**config.mk**
```make
export PLATFORM = ihp-sg13g2
export DESIGN_NAME = alu_arbiter
export DESIGN_NICKNAME = d
export VERILOG_FILES = /design/src/rtl/alu_arbiter.sv
export SDC_FILE = /design/constraint.sdc
export NUM_CORES = 1
export LEC_CHECK = 0
export ABC_CLOCK_PERIOD_IN_PS = 1350
export BUFFER_PORTS_ARGS = -buffer_cell sg13g2_buf_2
export CAP_MARGIN = 20
export CORE_MARGIN = 22
export CORE_UTILIZATION = 40
export CTS_CLUSTER_SIZE = 8
export DETAILED_ROUTE_END_ITERATION = 8
export PLACE_DENSITY = 0.7
export SETUP_SLACK_MARGIN = 0.15
export SLEW_MARGIN = 30
export SYNTH_ARGS = -nofsm -noshare
export SYNTH_HDL_FRONTEND = slang
export SYNTH_SLANG_ARGS = --single-unit
```
**constraint.sdc**
```tcl
create_clock -name clk -period 1.35 [get_ports clk]
set_input_delay 0.27 -clock clk [delete_from_list [all_inputs] [get_ports clk]]
set_output_delay 0.27 -clock clk [all_outputs]
set_load 0.02 [all_outputs]
```
**src/rtl/alu_arbiter.sv**
```systemverilog
// -----------------------------------------------------------------------------
// alu_arbiter
//
// Shares one external, registered ALU between two requesters. Only one
// operation is in flight at a time. The operation runs IDLE -> EXEC -> RESP:
//   IDLE : pick a requester, latch its op/operands on the handshake
//   EXEC : wait ALU_LATENCY edges for the ALU, then capture alu_out
//   RESP : present the result to the owner until it is consumed
// When both requesters are valid on the same cycle, the one that was not
// served last wins, so the two requesters take turns.
//
// States:
//   state | meaning
//   IDLE  | no operation outstanding; grant evaluated every cycle
//   EXEC  | op/operands latched and driving the ALU; latency counter running
//   RESP  | result captured; rsp[owner]_valid held until rsp[owner]_ready
//
// Parameters:
//   WORD_WIDTH  - operand/result width
//   ALU_LATENCY - edges from ALU input change to valid alu_out (1..15)
//
// Ports:
//   clk, rst_n             - clock, asynchronous active-low reset
//   reqN_valid/ready       - request handshake for requester N (ready is
//                            combinational, only in IDLE)
//   reqN_op/a/b            - op code and operands of requester N
//   rspN_valid/ready       - response handshake for requester N
//   rspN_data              - result register (same value on both ports)
//   alu_op/alu_in1/alu_in2 - drive to the shared ALU, from latched registers
//   alu_out                - registered ALU result
//   busy                   - high whenever the FSM is not in IDLE
//   done_count             - completed-operation counter (wraps)
//
// Op codes are passed through to the ALU unchanged; this block never
// interprets them.
// -----------------------------------------------------------------------------
module alu_arbiter #(
  parameter int WORD_WIDTH  = 16,
  parameter int ALU_LATENCY = 1
) (
  input  logic                  clk,
  input  logic                  rst_n,

  input  logic                  req0_valid,
  output logic                  req0_ready,
  input  logic [2:0]            req0_op,
  input  logic [WORD_WIDTH-1:0] req0_a,
  input  logic [WORD_WIDTH-1:0] req0_b,
  output logic                  rsp0_valid,
  input  logic                  rsp0_ready,
  output logic [WORD_WIDTH-1:0] rsp0_data,

  input  logic                  req1_valid,
  output logic                  req1_ready,
  input  logic [2:0]            req1_op,
  input  logic [WORD_WIDTH-1:0] req1_a,
  input  logic [WORD_WIDTH-1:0] req1_b,
  output logic                  rsp1_valid,
  input  logic                  rsp1_ready,
  output logic [WORD_WIDTH-1:0] rsp1_data,

  output logic [2:0]            alu_op,
  output logic [WORD_WIDTH-1:0] alu_in1,
  output logic [WORD_WIDTH-1:0] alu_in2,
  input  logic [WORD_WIDTH-1:0] alu_out,

  output logic                  busy,
  output logic [15:0]           done_count
);

  // The latency counter is 4 bits wide, so anything outside 1..15 would
  // silently truncate; stop elaboration instead.
  generate
    if (ALU_LATENCY < 1 || ALU_LATENCY > 15) begin : g_bad_latency
      $error("alu_arbiter: ALU_LATENCY must be in 1..15");
    end
  endgenerate

  localparam logic [3:0] LAT_LOAD = 4'(ALU_LATENCY);

  typedef enum logic [1:0] {
    IDLE = 2'd0,
    EXEC = 2'd1,
    RESP = 2'd2
  } state_t;

  state_t                state;
  logic                  owner;       // requester that owns the current op
  logic                  last_grant;  // requester served most recently
  logic [3:0]            lat_cnt;
  logic [2:0]            op_q;
  logic [WORD_WIDTH-1:0] a_q;
  logic [WORD_WIDTH-1:0] b_q;
  logic [WORD_WIDTH-1:0] result_q;
  logic [15:0]           done_count_q;
  logic                  busy_q;
  logic                  rsp0_valid_q;
  logic                  rsp1_valid_q;

  logic                  grant0;
  logic                  grant1;
  logic                  accept0;
  logic                  accept1;
  logic                  owner_rsp_ready;

  // Grant is recomputed every IDLE cycle from the current valids, so a
  // requester that drops valid before being accepted leaves no trace.
  // On a tie, last_grant==1 means requester 1 went last, so requester 0 wins.
  always_comb begin
    grant0 = 1'b0;
    grant1 = 1'b0;
    if (state == IDLE) begin
      if (req0_valid && req1_valid) begin
        grant0 = last_grant;
        grant1 = !last_grant;
      end else begin
        grant0 = req0_valid;
        grant1 = req1_valid;
      end
    end
  end

  assign req0_ready = grant0;
  assign req1_ready = grant1;

  assign accept0 = req0_valid && req0_ready;
  assign accept1 = req1_valid && req1_ready;

  assign owner_rsp_ready = owner ? rsp1_ready : rsp0_ready;

  always_ff @(posedge clk or negedge rst_n) begin
    if (!rst_n) begin
      state        <= IDLE;
      owner        <= 1'b0;
      last_grant   <= 1'b1;
      lat_cnt      <= 4'd0;
      op_q         <= 3'd0;
      a_q          <= '0;
      b_q          <= '0;
      result_q     <= '0;
      done_count_q <= 16'd0;
      busy_q       <= 1'b0;
      rsp0_valid_q <= 1'b0;
      rsp1_valid_q <= 1'b0;
    end else begin
      case (state)
        IDLE: begin
          if (accept0 || accept1) begin
            owner   <= accept1;
            op_q    <= accept1 ? req1_op : req0_op;
            a_q     <= accept1 ? req1_a  : req0_a;
            b_q     <= accept1 ? req1_b  : req0_b;
            lat_cnt <= LAT_LOAD;
            busy_q  <= 1'b1;
            state   <= EXEC;
          end
        end

        // The counter reaches zero ALU_LATENCY edges after acceptance, which
        // is exactly when alu_out reflects the latched inputs; capturing on
        // the following edge puts rsp valid at ALU_LATENCY+1 edges.
        EXEC: begin
          if (lat_cnt != 4'd0) begin
            lat_cnt <= lat_cnt - 4'd1;
          end else begin
            result_q     <= alu_out;
            rsp0_valid_q <= !owner;
            rsp1_valid_q <= owner;
            state        <= RESP;
          end
        end

        RESP: begin
          if (owner_rsp_ready) begin
            rsp0_valid_q <= 1'b0;
            rsp1_valid_q <= 1'b0;
            busy_q       <= 1'b0;
            last_grant   <= owner;
            done_count_q <= done_count_q + 16'd1;
            state        <= IDLE;
          end
        end

        default: begin
          rsp0_valid_q <= 1'b0;
          rsp1_valid_q <= 1'b0;
          busy_q       <= 1'b0;
          state        <= IDLE;
        end
      endcase
    end
  end

  // ALU inputs come only from the latched copies so they stay frozen for the
  // whole of EXEC regardless of what the requesters do.
  assign alu_op     = op_q;
  assign alu_in1    = a_q;
  assign alu_in2    = b_q;

  assign rsp0_data  = result_q;
  assign rsp1_data  = result_q;
  assign rsp0_valid = rsp0_valid_q;
  assign rsp1_valid = rsp1_valid_q;
  assign busy       = busy_q;
  assign done_count = done_count_q;

endmodule

```
**ihp-sg13g2_excerpts/config.mk**
```make
# Some lines of ihp-sg13g2/config.mk
# A value set with ?= is a default, which the design's own settings replace.
export DONT_USE_CELLS += \
sg13g2_lgcp_1 \
sg13g2_sighold \
sg13g2_slgcp_1 \
sg13g2_dfrbp_2
export IO_PLACER_V ?= Metal2
export IO_PLACER_H ?= Metal3
export CORE_MARGIN ?= 17.5
export PLACE_DENSITY ?= 0.65
export MIN_ROUTING_LAYER    ?= Metal2
export MAX_ROUTING_LAYER    ?= Metal5
```
**ihp-sg13g2_excerpts/tech.lef**
```lef
# Some lines of ihp-sg13g2/lef/sg13g2_tech.lef
LAYER Metal2
  TYPE ROUTING ;
  DIRECTION VERTICAL ;
  PITCH 0.48 ;
  WIDTH 0.20 ;
END Metal2
LAYER Metal3
  TYPE ROUTING ;
  DIRECTION HORIZONTAL ;
  PITCH 0.42 ;
  WIDTH 0.20 ;
END Metal3
LAYER Metal4
  TYPE ROUTING ;
  DIRECTION VERTICAL ;
  PITCH 0.48 ;
  WIDTH 0.20 ;
END Metal4
LAYER Metal5
  TYPE ROUTING ;
  DIRECTION HORIZONTAL ;
  PITCH 0.42 ;
  WIDTH 0.20 ;
END Metal5
# Some lines of ihp-sg13g2/lef/sg13g2_stdcell.lef
SITE CoreSite
  CLASS CORE ;
  SIZE 0.48 BY 3.78 ;
END CoreSite
```
**ihp-sg13g2_excerpts/setRC.tcl**
```tcl
# Some lines of ihp-sg13g2/setRC.tcl
# kohm/um and pF/um, for estimates until the routed wires are extracted.
set_layer_rc -layer Metal2 -resistance 2.53519E-03 -capacitance 1.69121E-04
set_layer_rc -layer Metal3 -resistance 1.54329E-03 -capacitance 1.82832E-04
set_layer_rc -layer Metal4 -resistance 6.31424E-04 -capacitance 1.66454E-04
set_layer_rc -layer Metal5 -resistance 6.84051E-04 -capacitance 8.57431E-05
set_wire_rc -signal -resistance 2.07259E-03 -capacitance 1.73072E-04
set_wire_rc -clock -resistance 2.48603E-03 -capacitance 1.44812E-04
```
**ihp-sg13g2_excerpts/cells.lib**
```liberty
/* Excerpt of the cell library that the flow read, with its values unchanged. Cells: for some kinds
   of gate, the type with the most instances after synthesis of the first run. Some cells of the
   worst setup path after layout of the first run are included. Delay tables are given for some arcs
   of that path. The other tables are samples, cut to their first index points. Everything else is
   left out. */
/* ihp-sg13g2/lib/sg13g2_stdcell_typ_1p20V_25C.lib */
library (sg13g2_stdcell_typ_1p20V_25C) {
  delay_model : table_lookup;
  capacitive_load_unit (1,pf);
  leakage_power_unit : "1pW";
  time_unit : "1ns";
  voltage_unit : "1V";
  input_threshold_pct_fall : 50;
  input_threshold_pct_rise : 50;
  nom_temperature : 25;
  nom_voltage : 1.2;
  output_threshold_pct_fall : 50;
  output_threshold_pct_rise : 50;
  slew_lower_threshold_pct_fall : 20;
  slew_lower_threshold_pct_rise : 20;
  slew_upper_threshold_pct_fall : 80;
  slew_upper_threshold_pct_rise : 80;
  operating_conditions (sg13g2_stdcell_typ_1p20V_25C) {
    process : 1;
    temperature : 25;
    voltage : 1.2;
  }
  power_lut_template (POWER_7x7ds1) {
    variable_1 : input_transition_time;
    variable_2 : total_output_net_capacitance;
  }
  lu_table_template (TIMING_DELAY_7x7ds1) {
    variable_1 : input_net_transition;
    variable_2 : total_output_net_capacitance;
  }
  power_lut_template (passive_POWER_7x1ds1) {
    variable_1 : input_transition_time;
  }
  cell (sg13g2_a21oi_1) {
    area : 9.072;
    cell_leakage_power : 114.477;
    pin (Y) {
      direction : "output";
      function : "!((A1*A2)+B1)";
      max_capacitance : 0.3;
      internal_power () {
        related_pin : "B1";
        rise_power (POWER_7x7ds1) {
          index_1 ("0.0186, 0.0966");
          index_2 ("0.001, 0.0234");
          values ( \
            "0.00220478, 0.00264468", \
            "0.00214634, 0.00240001" \
          );
        }
      }
    }
    pin (A1) {
      direction : "input";
      capacitance : 0.00301392;
      rise_capacitance : 0.00298592;
      fall_capacitance : 0.00304192;
    }
    pin (A2) {
      direction : "input";
      capacitance : 0.00304949;
      rise_capacitance : 0.00309582;
      fall_capacitance : 0.00300316;
    }
    pin (B1) {
      direction : "input";
      capacitance : 0.00287829;
      rise_capacitance : 0.0029488;
      fall_capacitance : 0.00280779;
    }
  }
  cell (sg13g2_buf_8) {
    area : 23.5872;
    pin (X) {
      direction : "output";
      function : "A";
      max_capacitance : 2.4;
      timing () {
        related_pin : "A";
        timing_sense : positive_unate;
        timing_type : combinational;
        cell_rise (TIMING_DELAY_7x7ds1) {
          index_1 ("0.0186, 0.0966, 0.174, 0.3294, 0.6408, 1.263, 2.5074");
          index_2 ("0.001, 0.1872, 0.312, 0.5184, 0.864, 1.44, 2.4");
          values ( \
            "0.0558704, 0.128711, 0.172578, 0.244419, 0.365035, 0.565099, 0.898737", \
            "0.0936785, 0.167695, 0.211413, 0.283443, 0.403843, 0.604508, 0.938082", \
            "0.118276, 0.194256, 0.23788, 0.309986, 0.430223, 0.630608, 0.964049", \
            "0.153844, 0.234287, 0.277558, 0.348997, 0.468887, 0.668695, 1.00243", \
            "0.202884, 0.292883, 0.335451, 0.406911, 0.526009, 0.725633, 1.05896", \
            "0.269509, 0.377137, 0.419155, 0.489546, 0.608051, 0.806617, 1.13888", \
            "0.359444, 0.487487, 0.536873, 0.606497, 0.725066, 0.923544, 1.25452" \
          );
        }
      }
    }
    pin (A) {
      direction : "input";
      capacitance : 0.00856578;
      rise_capacitance : 0.00870885;
      fall_capacitance : 0.00842272;
    }
  }
  cell (sg13g2_dfrbpq_1) {
    area : 48.9888;
    cell_leakage_power : 510.516;
    pin (Q) {
      direction : "output";
      function : "IQ";
      max_capacitance : 0.3;
    }
    pin (CLK) {
      direction : "input";
      capacitance : 0.00276968;
      rise_capacitance : 0.00296935;
      fall_capacitance : 0.00253673;
      internal_power () {
        rise_power (passive_POWER_7x1ds1) {
          index_1 ("0.0186, 0.0966");
          values ( \
            "0.0110468, 0.0106605" \
          );
        }
      }
    }
    pin (D) {
      direction : "input";
      capacitance : 0.00141962;
      rise_capacitance : 0.00140953;
      fall_capacitance : 0.00142972;
    }
    pin (RESET_B) {
      direction : "input";
      capacitance : 0.00508666;
      rise_capacitance : 0.00509659;
      fall_capacitance : 0.00507838;
    }
    ff (IQ,IQN) {
      clear : "RESET_B'";
      clocked_on : "CLK";
      next_state : "D";
    }
  }
  cell (sg13g2_inv_1) {
    area : 5.4432;
    cell_leakage_power : 63.0032;
    pin (Y) {
      direction : "output";
      function : "!(A)";
      max_capacitance : 0.3;
    }
    pin (A) {
      direction : "input";
      capacitance : 0.00286745;
      rise_capacitance : 0.0029192;
      fall_capacitance : 0.00281571;
    }
  }
  cell (sg13g2_inv_2) {
    area : 7.2576;
    pin (Y) {
      direction : "output";
      function : "!(A)";
      max_capacitance : 0.6;
      timing () {
        related_pin : "A";
        timing_sense : negative_unate;
        timing_type : combinational;
        cell_rise (TIMING_DELAY_7x7ds1) {
          index_1 ("0.0186, 0.0966, 0.174, 0.3294, 0.6408, 1.263, 2.5074");
          index_2 ("0.001, 0.0468, 0.078, 0.1296, 0.216, 0.36, 0.6");
          values ( \
            "0.0178818, 0.0843021, 0.127549, 0.198992, 0.318416, 0.517816, 0.849262", \
            "0.0336635, 0.126716, 0.171697, 0.243441, 0.362913, 0.562381, 0.893961", \
            "0.0413265, 0.160105, 0.210484, 0.285225, 0.40538, 0.604393, 0.936297", \
            "0.0504743, 0.212087, 0.275556, 0.362528, 0.490817, 0.692684, 1.02415", \
            "0.0607632, 0.287058, 0.372857, 0.486796, 0.641531, 0.862875, 1.20346", \
            "0.0707555, 0.383972, 0.507, 0.661913, 0.86813, 1.14253, 1.5285", \
            "0.0768273, 0.504002, 0.678295, 0.903117, 1.18919, 1.56176, 2.05379" \
          );
        }
      }
    }
    pin (A) {
      direction : "input";
      capacitance : 0.00567488;
      rise_capacitance : 0.0057764;
      fall_capacitance : 0.00557335;
    }
  }
  cell (sg13g2_nand2_1) {
    area : 7.2576;
    cell_leakage_power : 81.2456;
    pin (Y) {
      direction : "output";
      function : "!(A*B)";
      max_capacitance : 0.3;
    }
    pin (A) {
      direction : "input";
      capacitance : 0.00288593;
      rise_capacitance : 0.00292764;
      fall_capacitance : 0.00284422;
    }
    pin (B) {
      direction : "input";
      capacitance : 0.00297812;
      rise_capacitance : 0.00309603;
      fall_capacitance : 0.0028602;
    }
  }
  cell (sg13g2_nor2_2) {
    area : 10.8864;
    pin (Y) {
      direction : "output";
      function : "!(A+B)";
      max_capacitance : 0.3;
      timing () {
        related_pin : "A";
        timing_sense : negative_unate;
        timing_type : combinational;
        cell_rise (TIMING_DELAY_7x7ds1) {
          index_1 ("0.0186, 0.0966, 0.174, 0.3294, 0.6408, 1.263, 2.5074");
          index_2 ("0.001, 0.0234, 0.039, 0.0648, 0.108, 0.18, 0.3");
          values ( \
            "0.0393946, 0.106203, 0.15156, 0.226241, 0.351065, 0.55913, 0.905332", \
            "0.0627281, 0.136898, 0.183051, 0.258155, 0.383367, 0.591488, 0.938075", \
            "0.0745904, 0.16073, 0.209575, 0.286174, 0.411712, 0.620061, 0.966714", \
            "0.0886413, 0.198483, 0.254663, 0.338018, 0.468399, 0.678387, 1.02547", \
            "0.103554, 0.253653, 0.325128, 0.424193, 0.570256, 0.792368, 1.14477", \
            "0.12346, 0.326083, 0.422011, 0.551189, 0.728166, 0.984079, 1.36435", \
            "0.151259, 0.4223, 0.551574, 0.725507, 0.961217, 1.27751, 1.72753" \
          );
        }
      }
    }
    pin (A) {
      direction : "input";
      capacitance : 0.00580332;
      rise_capacitance : 0.0057576;
      fall_capacitance : 0.00584904;
    }
    pin (B) {
      direction : "input";
      capacitance : 0.00560432;
      rise_capacitance : 0.00575112;
      fall_capacitance : 0.00545751;
    }
  }
}
```
After elaboration in Yosys (flattened, before gate mapping)
Cells that the tools add are included.
{ "totals": {"in_bits": 92, "register_bits": 78, "out_inout_bits": 88, "elab_cells": 61} }
{ "op_classes": {"n_bitwise": 3, "eq_ne": 6, "addsub": 2, "n_reduce_logical": 16, "muxes": 22} }
{ "ops": {"columns": ["operator", "count"], "rows": [
  ["16-bit 2-to-1 mux", 2],
  ["16-bit by 1-bit adder with 16-bit output (second input constant)", 1],
  ["3-bit AND reduction", 4],
  ["1-bit 2-to-1 mux", 9],
  ["1-bit one-hot mux with 3 select lines", 3],
  ["4-bit 2-to-1 mux", 2],
  ["4-bit one-hot mux with 2 select lines", 1],
  ["2-bit 2-to-1 mux", 3],
  ["2-bit inequality test (second input constant)", 3],
  ["2-bit one-hot mux with 3 select lines", 1],
  ["2-bit AND reduction", 3],
  ["4-bit nonzero test", 1],
  ["4-bit by 1-bit subtractor with 4-bit output (second input constant)", 1],
  ["1-bit logical AND", 3],
  ["3-bit 2-to-1 mux", 1],
  ["1-bit inverter", 3],
  ["2-bit by 1-bit equality test with 1-bit output (second input constant)", 1],
  ["2-bit equality test (second input constant)", 1],
  ["1-bit logical NOT", 2],
  ["2-bit logical NOT", 1],
  ["2-bit by 1-bit inequality test with 1-bit output (second input constant)", 1],
  ["2-bit nonzero test", 1],
  ["1-bit logical OR", 1]
]} }

Logic depth before layout (Yosys ltp)
Gate-level depths: netlist of the first run.
{ "logic_depth": {"word_depth": 7, "mapped_depth": 7, "mapped_depth_nobuf": 5} }

Least setup slack after synthesis of the first run
OpenSTA, ideal clock, no wires.
{ "synth_timing": {"path_kind": "input port to flip-flop", "start": "input rsp0_ready", "end": "register done_count_q[10], in the netlist done_count[10]", "arrival_time_ns": 0.965, "path_slack_ns": 0.260, "n_path_buf": 0, "setup_ns": 0.125, "t_required_ns": 1.225, "path_stages": 4, "cell_sequence": "mux2_2 > nand4_1 > nor4_2 > xor2_1"} }
{ "synth_via": {"elab_chain_cells": 2} }
{ "synth_rtl": {"columns": ["element", "line_no", "text"], "rows": [
  ["from (decl)", "50", "input logic rsp0_ready,"],
  ["1-bit 2-to-1 mux", "129", "assign owner_rsp_ready = owner ? rsp1_ready : rsp0_ready;"],
  ["2-bit AND reduction (no line)", null, null],
  ["to (signal assigned)", "179", "done_count_q <= done_count_q + 16'd1;"],
  ["to (decl)", "95", "logic [15:0] done_count_q;"]
]} }
Every way passes these cells.
A chain may end at the register's enable or synchronous reset.

Final worst setup path of the first run
{ "layout_timing": {"start": "register state[0]", "end": "output req0_ready"} }
{ "layout_via": {"elab_chain_cells": 2} }
{ "layout_rtl": {"columns": ["element", "line_no", "text"], "rows": [
  ["from (decl)", "87", "state_t state;"],
  ["from (signal assigned)", "133", "state <= IDLE;"],
  ["from (signal assigned)", "155", "state <= EXEC;"],
  ["from (signal assigned)", "169", "state <= RESP;"],
  ["2-bit logical NOT", "112", "if (state == IDLE) begin"],
  ["1-bit 2-to-1 mux", "112", null],
  ["to (decl)", "45", "output logic req0_ready,"]
]} }
Every way passes these cells.

Cells and area after synthesis of the first run, for the excerpt's cell types
{ "synth_cells_by_type": {"columns": ["cell", "count", "area_um2"], "rows": [
  ["dfrbpq_1", 78, 3821.1],
  ["nand2_1", 45, 326.6],
  ["inv_1", 41, 223.2],
  ["a21oi_1", 37, 335.7],
  ["buf_8", 1, 23.6],
  ["inv_2", 1, 7.3],
  ["types not in the excerpt (23)", 153, 1706.0],
  ["total", 356, 6443.4]
]} }

Worst setup path after layout of the first run, arc by arc
Extracted parasitics: loads include the wires, and delays are computed at the effective capacitance, not at the whole load.
{ "layout_launch": {"path_kind": "flip-flop to output port", "launch_clock_arrival_ns": 0.3280} }
{ "layout_path_arcs": {"columns": ["cell", "pins", "edges", "wire_delay_in_ns", "input_slew_ns", "output_load_pF", "arc_delay_ns"], "rows": [
  ["dfrbpq_2", "CLK->Q", "rise->fall", 0.0000, 0.0325, 0.0108, 0.1868],
  ["nor2_2", "A->Y", "fall->rise", 0.0001, 0.0301, 0.0127, 0.0782],
  ["nand3_1", "A->Y", "rise->fall", 0.0002, 0.0690, 0.0161, 0.1573],
  ["inv_2", "A->Y", "fall->rise", 0.0004, 0.1554, 0.0174, 0.0796],
  ["buf_8", "A->X", "rise->rise", 0.0003, 0.0643, 0.0216, 0.0860],
  ["buf_16", "A->X", "rise->rise", 0.0004, 0.0259, 0.0226, 0.0637]
]} }
{ "layout_path_end": {"arrival_time_ns": 0.9812, "t_required_ns": 1.0800, "path_slack_ns": 0.0988} }

==> reports/metrics.csv, run 1 <==
metric,value,unit
outcome,"complete, but fails checks",
failing checks,max-fanout violations,
hold_sp,req1_a[2],
Ys Warns,1,
Syn Inst Count,356,
final setup fails,0,
CP max FO,3,
Max Slew Vio Count,0,
Bufs on Longest Clock Path,2,
min Tclk post-route,1250,ps
Tapcells,0,
hpwl dp,13.6,mm
Worst-path clk slew,30,ps
GR Util Metal2,18.1,%
CTS sink cnt,78,
Reg2Reg Capture Point,alu_in1[1],
Slowest cell on crit path,dfrbpq_2,
P_int,0.00703,W
H-Tree Depth,4,
sequential share of the synthesized area,59.3,%
critical path buffer and inverter count,3,
syn_area_per_cell,18.1,um2
Layout Nets,681,
kind of critical path,reg -> out,
grt Metal3 use,12.6,%
DRC Markers,0,
Final Cycle Share,92.7,%
final hold slack,112,ps
Worst Setup Start Kind,flip-flop,
crit path cell chain,nor2_2 -> nand3_1 -> inv_2 -> buf_8 -> buf_16,
Mapped Area,6440,um2
dpl cells,554,
CP max stage delay,190,ps
max-fanout violation count,1,
synth unique cells,29,
relative slew slack,90.3,%
RSZ-0062 raised after global routing,true,
Switching Share,29.1,%
Post-DP Area,8250,um2
Worst Path Required,1080,ps
share of cells above drive strength 1,45.0,%
core area,15800,um2
Metal4 Track Usage GR,0.0943,%
initial antenna violation count,0,
Worst Skew,4.29,ps
first-pass GRT wire length,24.1,mm
Root Driver,buf_4,
"commonest cells after routing, fill and taps aside","buf_2, dfrbpq_1, nand2_1",
Leak Pwr,485,nW
final non-filler cell total,589,
GRT Overall Usage,7.53,%
grt peak-use layer,Metal2,
DR WL/cell,28.8,um
FP Rows,33,
die height,171,um
# hold bufs at CTS,0,
Achievable Freq,799,MHz
chip width,171,um
HP Class,in -> reg,
largest net degree at the start of global routing,17,
DRT antenna net count,0,
flop2flop setup slack,180,ps
FF-to-FF Start,state[0],
R2R cell count,8,
layout filler cell count,802,
family with the most delay on the worst path,simple AND/OR/NAND/NOR gates,
Comb power frac,36.6,%
die footprint,29200,um2
Worst-Margin Slew,242,ps
routed via count,3238,
WP data arrival,980,ps
Fin. Hold Viols,0,
max-cap violations,0,
"Clk Latency, worst-skew pair",330,ps
area delta synth->final,45.9,%
worst hold endpoint,alu_in1[2],
GPL Wtd Cong,0.596,
port bufs,179,
endpoint type of the worst setup path,output pin,
peak supply drop,14.6,mV
vias per inst,5.50,
pwr dens,1050,nW/um2
Flop pwr share,48.4,%
multi-input combinational cell area,2260,um2
gr ovfl total,0,
Net Sw Power,0.00288,W
worst hold path depth,3,
TritonRoute pass-1 iters,4,
CTS tree,done,
Clock power frac,15.0,%
sequential cell area,3830,um2
#FFs+latches synth,78,
Ant. Diodes,0,
"most common cell after layout, fill and taps aside",buf_2,
# IOs,180,
post-synth net total,448,
"Core Util, Final",59.5,%
DRT Wirelength,17.0,mm
finished layout cell area,9400,um2
vias in the first global route,3431,
Initial DRC Count,158,
initial core utilization,40.8,%
CTS Buf Count,17,
## cells in the mapped netlist (all sizes together)
master	n	area (um2)
nand3	8	72.6
and4	1	14.5
nor2	6	43.5
nand3b	1	12.7
and3	2	25.4
a22oi	35	380
xnor2	14	203
and2	1	9.07
dfrbpq	78	3820
nand2	45	327
buf	34	278
nand2b	5	45.4
nor3	4	36.3
mux2	18	328
inv	42	230
nor2b	1	12.7
nor4	4	54.4
o21ai	8	72.6
xor2	2	29.0
a21oi	37	336
or2	2	18.1
a21o	4	50.8
nand4	4	43.5
## power groups by stage
stage / Clock, W / Sequential, W / Combinational, W
floorplan: 0 / 0.00521 / 0.00136
global placement: 0 / 0.00480 / 0.00304
detailed placement: 0 / 0.00482 / 0.00312
CTS: 0.00152 / 0.00480 / 0.00326
global route: 0.00159 / 0.00488 / 0.00390
finish: 0.00148 / 0.00480 / 0.00363
## tightest hold or removal path, stage by stage
cell	delay, ps
buf_2	60
inv_1	30
a22oi_1	50
## how the worst max path moves through the flow
stage                           from              to  depth (start not counted)  slack (ps)
final                       state[0]      req0_ready                          5         100
after global routing        state[0]      req0_ready                          5         -10
after detailed placement  req0_valid      alu_in1[6]                          8          70
after floorplan           rsp0_ready  done_count[10]                          4         260
after CTS                   state[1]      req0_ready                          5         110
after global placement    req1_valid      alu_in1[1]                          8         140
## what timing repair did
item | 4_1_cts | 5_1_grt
resized for setup | 11 | 68
endpoints found under the hold margin | 0 | 0
pin swaps | 3 | 55
cloned | 0 | 0
setup buffers | 9 | 7
setup endpoints to repair | 21 | 60
## state kept, by name, summed over array words and instances, names as in the netlist
register / cells
last_grant: 1
alu_op: 3
rsp0_data: 16
busy: 1
rsp0_valid: 1
alu_in1: 16
owner: 1
alu_in2: 16
state: 2
lat_cnt: 4
done_count: 16
rsp1_valid: 1
## area by class of cell
cell class	count	area share, %
repair buffers	248	28.5
clock buffers	17	4.17
clock inverters	2	0.116
multi-input cells	202	24.1
inverters	42	2.45
flip-flops and latches	78	40.7
## kinds of logic (layout without fill, tap and decap cells)
group                  Yosys count  in the layout  synth area share (%)
AO/OA/AOI/OAI                   84             84                  13.0
XOR/XNOR                        16             16                  3.60
buffers and inverters           76            309                  7.88
flip-flops                      78             78                  59.3
multiplexers                    18             18                  5.10
AND/OR/NAND/NOR                 84             84                  11.1
## stage by stage
| stage | TNS, ps | setup slack (ps) | power (W) |
|---|---|---|---|
| floorplan | 0 | 260 | 0.00657 |
| global placement | 0 | 145 | 0.00784 |
| detailed placement | 0 | 65.0 | 0.00794 |
| CTS | 0 | 112 | 0.00957 |
| global route | -14.4 | -14.4 | 0.0104 |
| finish | 0 | 98.8 | 0.00991 |
## per-layer routing
layer | routed length [um] | up-vias
Metal1 | - | 1724
Metal2 | 9020 | 1462
Metal3 | 7620 | 52
Metal4 | 336 | 0
Metal5 | 0 | -
Note: power is estimated with default switching activity, not from simulation.
==> inputs of run 2 (changes only) <==
- CTS_BUF_LIST: not set -> sg13g2_buf_8
==> reports/metrics.csv, run 2 (same netlist as run 1, synthesis figures left out) <==
metric,value,unit,change
FF-to-FF Start,state[1],,
"Clk Latency, worst-skew pair",230,ps,-100 ps
largest net degree at the start of global routing,17,,unchanged
first-pass GRT wire length,23.8,mm,-1.3%
worst hold endpoint,alu_in1[8],,
Worst-Margin Slew,287,ps,+45.0 ps
Initial DRC Count,163,,+3.2%
Achievable Freq,860,MHz,+7.6%
Worst Skew,10.7,ps,+6.39 ps
R2R cell count,6,,-2
FP Rows,33,,unchanged
dpl ws,65.0,ps,unchanged
DRC Markers,0,,unchanged
area delta synth->final,36.3,%,
max-fanout violation count,1,,unchanged
hpwl dp,13.6,mm,unchanged
routed via count,3205,,-1.0%
die height,171,um,unchanged
relative slew slack,88.6,%,-1.8 points
CTS Buf Count,17,,unchanged
hold_sp,req1_a[8],,
final setup TNS,0,ps,unchanged
port bufs,179,,unchanged
failing checks,max-fanout violations,,
Worst Setup Start Kind,flip-flop,,
Post-DP Area,8250,um2,unchanged
HP Class,in -> reg,,
final hold slack,220,ps,+109 ps
pwr dens,1080,nW/um2,+2.3%
layout filler cell count,848,,+5.7%
DRT Wirelength,16.3,mm,-3.9%
# hold bufs at CTS,0,,unchanged
multi-input combinational cell area,2120,um2,-6.3%
CP max FO,8,,+5
RSZ-0062 raised after global routing,true,,
Max Slew Vio Count,0,,unchanged
initial antenna violation count,0,,unchanged
# IOs,180,,unchanged
final setup fails,0,,unchanged
initial core utilization,40.8,%,unchanged
die footprint,29200,um2,unchanged
sequential cell area,3820,um2,about the same
Reg2Reg Capture Point,rsp1_valid,,
worst hold path depth,3,,unchanged
Fin. Hold Viols,0,,unchanged
DR WL/cell,28.1,um,-2.6%
WP data arrival,1270,ps,+290 ps
endpoint type of the worst setup path,flip-flop,,
CTS tree,done,,
flop2flop setup slack,190,ps,about the same
Worst Path Required,1460,ps,+380 ps
DRT antenna net count,0,,unchanged
chip width,171,um,unchanged
Root Driver,buf_8,,
CTS sink cnt,78,,unchanged
finished layout cell area,8790,um2,-6.6%
gr ovfl total,0,,unchanged
Final WS setup,187,ps,+87.9 ps
"most common cell after layout, fill and taps aside",buf_2,,
core area,15800,um2,unchanged
min Tclk post-route,1160,ps,-87.9 ps
Leak Pwr,504,nW,+4.0%
Final Cycle Share,86.2,%,-6.5 points
Tot Pwr,0.00947,W,-4.4%
vias in the first global route,3413,,-0.52%
H-Tree Depth,4,,unchanged
share of cells above drive strength 1,38.7,%,-6.3 points
vias per inst,5.52,,+0.34%
Bufs on Longest Clock Path,2,,unchanged
Tapcells,0,,unchanged
"commonest cells after routing, fill and taps aside","buf_2, dfrbpq_1, nand2_1",,
Worst-path clk slew,30,ps,about the same
max-cap violations,0,,unchanged
GRT Overall Usage,7.42,%,-0.11 points
Layout Nets,673,,-1.2%
kind of critical path,reg -> reg,,
peak supply drop,14.6,mV,-0.17%
Ant. Diodes,0,,unchanged
outcome,"complete, but fails checks",,
GPL Wtd Cong,0.596,,unchanged
TritonRoute pass-1 iters,4,,unchanged
[run 2: stage by stage]
stage	instances	util, %
final	581	55.6
after global routing	581	55.6
after CTS	574	54.9
after detailed placement	554	52.2
after global placement	553	52.1
after floorplan	356	-
[run 2: routing by layer]
layer | routed length (um) | track usage, %
Metal5 | 0 | 0
Metal4 | 283 | 0.0943
Metal3 | 7510 | 12.5
Metal2 | 8520 | 17.7
[run 2: how the worst max path moves through the flow]
stage	slack [ps]	end	cells past startpoint	from
after floorplan	260	done_count[10]	4	rsp0_ready
after global placement	140	alu_in1[1]	8	req1_valid
after detailed placement	70	alu_in1[6]	8	req0_valid
after CTS	120	req0_ready	5	state[0]
after global routing	100	req0_ready	5	state[1]
final	190	rsp1_valid	6	state[1]
[run 2: repair_timing]
item	4_1_cts	5_1_grt
pin swaps	1	3
setup buffers	1	7
endpoints found under the hold margin	0	0
setup endpoints to repair	21	28
resized for setup	4	11
[run 2: area by class of cell]
type / instances / share of cell area (%)
flip-flops and latches: 78 / 43.5
multi-input cells: 202 / 24.1
repair buffers: 240 / 25.0
inverters: 42 / 2.62
clock inverters: 2 / 0.124
clock buffers: 17 / 4.56
[run 2: worst max-delay path: stages, from the launching register on]
cell      delay [ps]
dfrbpq_2         200
buf_1             80
nand2b_1         200
nand2b_1         240
buf_4            170
nor2_1            80
a21o_1            80
[run 2: power by group]
group | switching, W | total [W] | internal, W
sequential | 0.000395 | 0.00480 | 0.00441
combinational | 0.00176 | 0.00316 | 0.00140
clock | 0.000586 | 0.00151 | 0.000919
total | 0.00274 | 0.00947 | 0.00673
==> inputs of run 3 (changes only) <==
- MAX_ROUTING_LAYER: not set -> Metal4
==> reports/metrics.csv, run 3 (same netlist as run 1, synthesis figures left out) <==
metric,value,unit,change
outcome,"complete, but fails checks",,
failing checks,max-fanout violations,,
kind of critical path,reg -> reg,,
Bufs on Longest Clock Path,2,,unchanged
Comb power frac,33.4,%,about the same
WP data arrival,1270,ps,about the same
CTS sink cnt,78,,unchanged
max-fanout violation count,1,,unchanged
die height,171,um,unchanged
Flop pwr share,50.8,%,about the same
Switching Share,28.9,%,-0.073 points
Tapcells,0,,unchanged
Initial DRC Count,149,,-8.6%
HP Class,in -> reg,,
vias per inst,5.51,,about the same
RSZ-0062 raised after global routing,true,,
Worst Path Required,1460,ps,about the same
initial core utilization,40.8,%,unchanged
Root Driver,buf_8,,
GPL Wtd Cong,0.748,,+25%
max-cap violations,0,,unchanged
Metal3 wire len,7.56,mm,+0.65%
"most common cell after layout, fill and taps aside",buf_2,,
Fin. Hold Viols,0,,unchanged
vias in the first global route,3427,,+0.41%
final hold slack,219,ps,-1.66 ps
Final Cycle Share,86.1,%,-0.088 points
Worst Setup Start Kind,flip-flop,,
Leak Pwr,504,nW,unchanged
Net Sw Power,0.00274,W,-0.36%
"Core Util, Final",55.6,%,unchanged
relative slew slack,88.5,%,about the same
peak supply drop,14.6,mV,+0.11%
chip width,171,um,unchanged
CTS tree,done,,
CP max FO,8,,unchanged
Layout Nets,673,,unchanged
initial antenna violation count,0,,unchanged
final non-filler cell total,581,,unchanged
dpl cells,554,,unchanged
hpwl dp,13.6,mm,unchanged
Metal2 Wirelength,8.42,mm,-1.2%
min Tclk post-route,1160,ps,-1.19 ps
dpl ws,65.0,ps,unchanged
# IOs,180,,unchanged
CTS Buf Count,17,,unchanged
share of cells above drive strength 1,38.7,%,unchanged
final setup fails,0,,unchanged
Metal4 WL,319,um,+13%
Clock power frac,15.9,%,about the same
DR WL/cell,28.0,um,-0.11%
CP dominant cell by count,nand2b_1,,
P_int,0.00673,W,about the same
Worst-Margin Slew,287,ps,+0.493 ps
CP max stage delay,240,ps,about the same
FP Rows,33,,unchanged
endpoint type of the worst setup path,flip-flop,,
Achievable Freq,860,MHz,+0.10%
Slowest cell on crit path,nand2b_1,,
"Clk Latency, worst-skew pair",230,ps,about the same
TritonRoute pass-1 iters,4,,unchanged
Worst Skew,11.1,ps,+0.447 ps
Final WS setup,188,ps,+1.19 ps
gr ovfl total,0,,unchanged
routed via count,3202,,-0.094%
largest net degree at the start of global routing,17,,unchanged
"commonest cells after routing, fill and taps aside","buf_2, dfrbpq_1, nand2_1",,
DRT Wirelength,16.3,mm,-0.11%
crit path cell chain,buf_1 -> nand2b_1 -> nand2b_1 -> buf_4 -> nor2_1 -> a21o_1,,
Ant. Diodes,0,,unchanged
DRT antenna net count,0,,unchanged
area delta synth->final,36.3,%,unchanged
GRT Overall Usage,10.3,%,+2.9 points
pwr dens,1080,nW/um2,-0.11%
port bufs,179,,unchanged
first-pass GRT wire length,23.8,mm,about the same
Worst-path clk slew,30,ps,about the same
Max Slew Vio Count,0,,unchanged
core area,15800,um2,unchanged
final setup TNS,0,ps,unchanged
Top Layer Used,Metal4,,
H-Tree Depth,4,,unchanged
DRC Markers,0,,unchanged
die footprint,29200,um2,unchanged
## run 3: what timing repair did
| item | 4_1_cts | 5_1_grt |
|---|---|---|
| hold buffers | 0 | 0 |
| resized for setup | 4 | 11 |
| endpoints found under the setup margin | 21 | 28 |
| setup buffers | 1 | 7 |
| pin swaps | 1 | 3 |
## run 3: layout make-up
| cell class | instances | area (um2) |
|---|---|---|
| fill | 848 | 7020 |
| sequential | 78 | 3820 |
| timing repair buffer | 240 | 2200 |
| multi-input combinational | 202 | 2120 |
| clock buffer | 17 | 401 |
| inverter | 42 | 230 |
| clock inverter | 2 | 10.9 |
## run 3: path summary, 6_finish.rpt
kind	startpoint	endpoint	slack [ps]	depth (start not counted)
max in group asynchronous	rst_n	alu_in2[7]	590	3
min	req1_a[8]	alu_in1[8]	220	3
min in group asynchronous	rst_n	alu_op[1]	270	1
max reg2reg	state[1]	rsp1_valid	190	6
min reg2reg	done_count[15]	done_count[15]	280	1
max	state[1]	rsp1_valid	190	6
## run 3: worst max-delay path: cells and delay by family (launching register included)
| kind | cells | cell delay, ps |
|---|---|---|
| AO/OA/AOI/OAI | 1 | 80 |
| flip-flops | 1 | 200 |
| AND/OR/NAND/NOR | 3 | 520 |
| buffers and inverters | 2 | 250 |
## run 3: stage by stage
step	power (W)	instance area, um2
global placement	0.00784	8240
floorplan	0.00657	6440
detailed placement	0.00794	8250
global route	0.00991	8790
finish	0.00946	8790
CTS	0.00948	8670
## run 3: power groups by stage
stage	clock [W]	combinational [W]	sequential, W
4_1_cts	0.00154	0.00313	0.00482
3_3_place_gp	0	0.00304	0.00480
3_5_place_dp	0	0.00312	0.00482
5_1_grt	0.00161	0.00342	0.00489
2_1_floorplan	0	0.00136	0.00521
6_report	0.00150	0.00316	0.00480
## run 3: per-layer routing
metal | global-route usage (%) | vias to the layer above
Metal1 | - | 1708
Metal2 | 17.7 | 1452
Metal3 | 12.5 | 42
Metal4 | 0.0943 | 0
Metal5 | - | -
